`src/rtl/alu_pkg.sv`:
```
// rtl/alu_pkg.sv - op-code enum and default width shared by the ALU files
package alu_pkg;

  localparam int ALU_WIDTH = 4;

  typedef enum logic [2:0] {
    OP_ADD = 3'b000,
    OP_SUB = 3'b001,
    OP_NOT = 3'b010,
    OP_AND = 3'b011,
    OP_OR  = 3'b100,
    OP_XOR = 3'b101,
    OP_SLT = 3'b110,
    OP_EQ  = 3'b111
  } op_e;

endpackage

```
`src/rtl/alu_addsub.sv`:
```
// rtl/alu_addsub.sv - WIDTH-bit adder with optional Y/carry inversion for subtract
// Carry out is the raw adder carry; the caller turns it into a borrow.
module alu_addsub
  import alu_pkg::*;
#(
  parameter int WIDTH = ALU_WIDTH
) (
  input  logic [WIDTH-1:0] x_i,
  input  logic [WIDTH-1:0] y_i,
  input  logic             cin_i,
  input  logic             sub_i,
  output logic [WIDTH-1:0] sum_o,
  output logic             cout_o,
  output logic             ovf_o
);

  logic [WIDTH-1:0] y_eff;
  logic             c_eff;

  assign y_eff = sub_i ? ~y_i : y_i;
  assign c_eff = sub_i ? ~cin_i : cin_i;

  assign {cout_o, sum_o} = {1'b0, x_i} + {1'b0, y_eff} + {{WIDTH{1'b0}}, c_eff};

  // Signed overflow of the actual addition performed, valid for both add and subtract.
  assign ovf_o = (x_i[WIDTH-1] == y_eff[WIDTH-1]) && (sum_o[WIDTH-1] != x_i[WIDTH-1]);

endmodule

```
`src/rtl/alu_unit.sv`:
```
// rtl/alu_unit.sv - registered two-operand ALU: op decode, zero detect, output stage
// ALU_CMP_EN enables the SLT/EQ comparators; without it those ops return zero.
module alu_unit
  import alu_pkg::*;
#(
  parameter int WIDTH = ALU_WIDTH
) (
  input  logic             clk,
  input  logic             rst,
  input  logic [2:0]       op,
  input  logic             in_c,
  input  logic [WIDTH-1:0] in_x,
  input  logic [WIDTH-1:0] in_y,
  output logic [WIDTH-1:0] out_s,
  output logic             out_c,
  output logic             zero,
  output logic             overflow
);

  logic             as_sub;
  logic             as_cin;
  logic [WIDTH-1:0] as_sum;
  logic             as_cout;
  logic             as_ovf;

`ifdef ALU_CMP_EN
  // SLT reuses the subtractor with the borrow-in forced low.
  assign as_sub = (op == OP_SUB) || (op == OP_SLT);
  assign as_cin = (op == OP_SLT) ? 1'b0 : in_c;
`else
  assign as_sub = (op == OP_SUB);
  assign as_cin = in_c;
`endif

  alu_addsub #(.WIDTH(WIDTH)) u_addsub (
    .x_i    (in_x),
    .y_i    (in_y),
    .cin_i  (as_cin),
    .sub_i  (as_sub),
    .sum_o  (as_sum),
    .cout_o (as_cout),
    .ovf_o  (as_ovf)
  );

  logic [WIDTH-1:0] s_d, s_q;
  logic             c_d, c_q;
  logic             ovf_d, ovf_q;
  logic             zero_d, zero_q;

  always_comb begin
    s_d   = '0;
    c_d   = 1'b0;
    ovf_d = 1'b0;
    case (op_e'(op))
      OP_ADD: begin s_d = as_sum; c_d = as_cout;  ovf_d = as_ovf; end
      OP_SUB: begin s_d = as_sum; c_d = ~as_cout; ovf_d = as_ovf; end
      OP_NOT: s_d = ~in_x;
      OP_AND: s_d = in_x & in_y;
      OP_OR:  s_d = in_x | in_y;
      OP_XOR: s_d = in_x ^ in_y;
`ifdef ALU_CMP_EN
      // Sign XOR overflow gives the true signed less-than even when X-Y wraps.
      OP_SLT: s_d = {{(WIDTH-1){1'b0}}, as_sum[WIDTH-1] ^ as_ovf};
      OP_EQ:  s_d = {{(WIDTH-1){1'b0}}, (in_x == in_y)};
`endif
      default: s_d = '0;
    endcase
    zero_d = (s_d == '0);
  end

  always_ff @(posedge clk or posedge rst) begin
    if (rst) begin
      s_q    <= '0;
      c_q    <= 1'b0;
      ovf_q  <= 1'b0;
      zero_q <= 1'b1;
    end else begin
      s_q    <= s_d;
      c_q    <= c_d;
      ovf_q  <= ovf_d;
      zero_q <= zero_d;
    end
  end

  assign out_s    = s_q;
  assign out_c    = c_q;
  assign overflow = ovf_q;
  assign zero     = zero_q;

endmodule

```
`config.mk`:
```
export PLATFORM = ihp-sg13g2
export DESIGN_NAME = alu_unit
export DESIGN_NICKNAME = d
export VERILOG_FILES = /design/src/rtl/alu_pkg.sv /design/src/rtl/alu_addsub.sv /design/src/rtl/alu_unit.sv
export SDC_FILE = /design/constraint.sdc
export NUM_CORES = 1
export LEC_CHECK = 0
export BUFFER_PORTS_ARGS = -buffer_cell sg13g2_buf_2
export CAP_MARGIN = 20
export CORE_AREA = 24 24 87 90
export CTS_CLUSTER_SIZE = 6
export DETAILED_ROUTE_END_ITERATION = 16
export DIE_AREA = 0 0 111 114
export PLACE_DENSITY_LB_ADDON = 0.1
export SETUP_SLACK_MARGIN = 0.3
export SYNTH_ARGS = -nofsm -noshare
export SYNTH_HDL_FRONTEND = slang
export SYNTH_SLANG_ARGS = --single-unit
```
`constraint.sdc`:
```
create_clock -name clk -period 2.26 [get_ports clk]
set_input_delay 0.452 -clock clk [delete_from_list [all_inputs] [get_ports clk]]
set_output_delay 0.452 -clock clk [all_outputs]
set_load 0.02 [all_outputs]
```
==> flow_summary.ini <==
[status]
status = completed

[synth]
ys_warn_count = 1
syn-num-nets = 164
synth_area_per_cell_um2 = 11.8
synth_commonest_cells = a21oi_1, nand2_1, o21ai_1
synth_top_cell_area_share = 0.193
yosysMostFrequentCell = a21oi_1
syn_area_um2 = 1780
syn_inst = 150
synth_flop_cell = dfrbpq_1
synth-seq-cells = 7
ys_types = 32
yosysTopAreaCell = dfrbpq_1
synth.area.top_cells = dfrbpq_1, a21oi_1, o21ai_1, a221oi_1, nand2_1
seq_area_frac_synth = 0.193

[sta]
fin_crit_sh = 0.741
slew_headroom = 0.899
setup_viol = 0
worst_pin_slew_ns = 0.254
rsz0062_at_grt = false
timing.fmax_mhz = 597
drv_fanout = 0
fin_tns_setup_ns = 0
hold_viol_final = 0
fin_crit_ns = 1.67
drv_slew = 0

[floorplan]
boundaryPins = 21
std_cell_rows = 16
tapCellCount = 0
die-width_um = 111
dieArea_um2 = 12700
dieHeight_um = 114
coreArea_um2 = 3800
initial_core_util = 0.467

[clock_tree]
clk_pin_slew_ns = 0.04
clock_path_buffers = 2
numCtsBuffers = 3
cts_sinks = 7
root_buffer = buf_2
cts_tree = built
cts_hold_buffers = 0
ctsResizeCount = 0
cts-htree-levels = 1
cts_setup_buffers = 0

[worst_setup_path]
required_ns = 2.27
critPathCaptureType = flip-flop
critPathBufInv = 2
worstSetupPathType = input pin to flip-flop
critPathTopFamily = compound AO/OA/AOI/OAI gates
cpMaxStageDelayCell = or2_1
start_kind = input pin
cpMostUsedCell = a221oi_1
worstPathCellList = buf_2 > buf_1 > or2_1 > nor2_2 > a21oi_2 > a221oi_1 > o21ai_1 > a21o_1 > a221oi_1
cp_data_arrival_time_ns = 1.68
crit_fanout = 8
slowest_delay_ns = 0.20

[final_layout]
syn2layout_area_growth_pct = 11.0
final_util = 0.519
antenna_cells = 0
nFillCells = 255
drive_gt1_frac = 0.177
final_net_count = 190

[flow_run]
maxCapViolations = 0

[worst_hold_path]
whs_path_depth = 4
hold_end = out_s[0]
hp-start = op[2]
min_path_type = input pin to flip-flop

[grt]
grt_max_degree = 9
first_global_vias = 1095
antenna_found_initial = 0
grtUsageTotal = 0.0432
grt_first_pass_wirelength_um = 6400
grt_overflow = 0

[power]
power_uw = 368
ir_worst_vdd_mv = 0.709
power.leakage_nw = 118
p_per_area_nw_per_um2 = 187

[drt]
drt_iter0_drc = 178
ant_nets = 0
drt-pass1-iter-count = 4
drc_errors = 0
vias_per_cell = 6.51
finalWirelength_um = 3930
dr_total_vias = 1139
routedWlPerCell_um = 22.5

[placement]
dpl.hpwl_um = 3220
place_congestion = 0.503
port_buffers = 20
==> logic make-up (layout without fill, tap and decap cells) <==
logic type,count (synthesis),in the layout,share of synthesized area
buffers and inverters,22,47,0.0940
flip-flops,7,7,0.193
multiplexers,2,2,0.0204
AND/OR/NAND/NOR,68,68,0.371
XOR/XNOR,6,6,0.0490
AO/OA/AOI/OAI,45,45,0.273
==> cells in the final DEF (no fill, tap or decap), drive strengths merged, types with 4 or more instances in the layout <==
| cell | instances |
|---|---|
| a21o | 4 |
| a21oi | 18 |
| a221oi | 7 |
| a22oi | 4 |
| and3 | 4 |
| buf | 35 |
| dfrbpq | 7 |
| inv | 12 |
| nand2 | 14 |
| nand2b | 4 |
| nand3 | 7 |
| nand4 | 4 |
| nor2 | 11 |
| nor4 | 4 |
| o21ai | 12 |
| or4 | 5 |
| xnor2 | 4 |
==> worst max path at each step <==
stage,start,to,slack [ns],cells past startpoint
global route,op[1],zero,0.46,9
finish,op[1],out_c,0.59,9
detailed placement,op[1],out_c,0.43,9
floorplan,op[2],out_c,0.78,9
CTS,op[1],out_c,0.59,9
global placement,op[1],out_c,0.44,9
==> layout make-up <==
type / instances / area [µm²] / share of cell area
flip-flops and latches: 7 / 343 / 0.174
repair buffers: 32 / 269 / 0.136
inverters: 11 / 61.7 / 0.0313
clock buffers: 3 / 27.2 / 0.0138
clock inverters: 1 / 5.44 / 0.00276
multi-input cells: 121 / 1270 / 0.642
==> metal layers <==
layer   up-vias  share of wire  track usage  routed length, µm
Metal3       35           0.41       0.0622               1600
Metal5        -              0            0                  0
Metal4        0          0.043            0                169
Metal1      593              -            -                  -
Metal2      511           0.55        0.118               2170
==> stage by stage <==
stage	setup slack, ns	cell area, µm²	hold slack [ns]	cells
finish	0.586	1970	0.581	175
global route	0.463	1970	0.588	175
CTS	0.589	1970	0.578	175
detailed placement	0.435	1940	0.697	171
global placement	0.438	1940	0.698	171
floorplan	0.783	1780	0.644	150
==> state kept, by name (all words and copies together), names as in the netlist <==
signal / cells
out_c: 1
out_s: 4
zero: 1
overflow: 1
==> power by group <==
part	switching, mW	internal [mW]
clock	0.0253	0.0274
combinational	0.0795	0.0522
sequential	0.00173	0.182
Power figures use the tool's default switching activity.
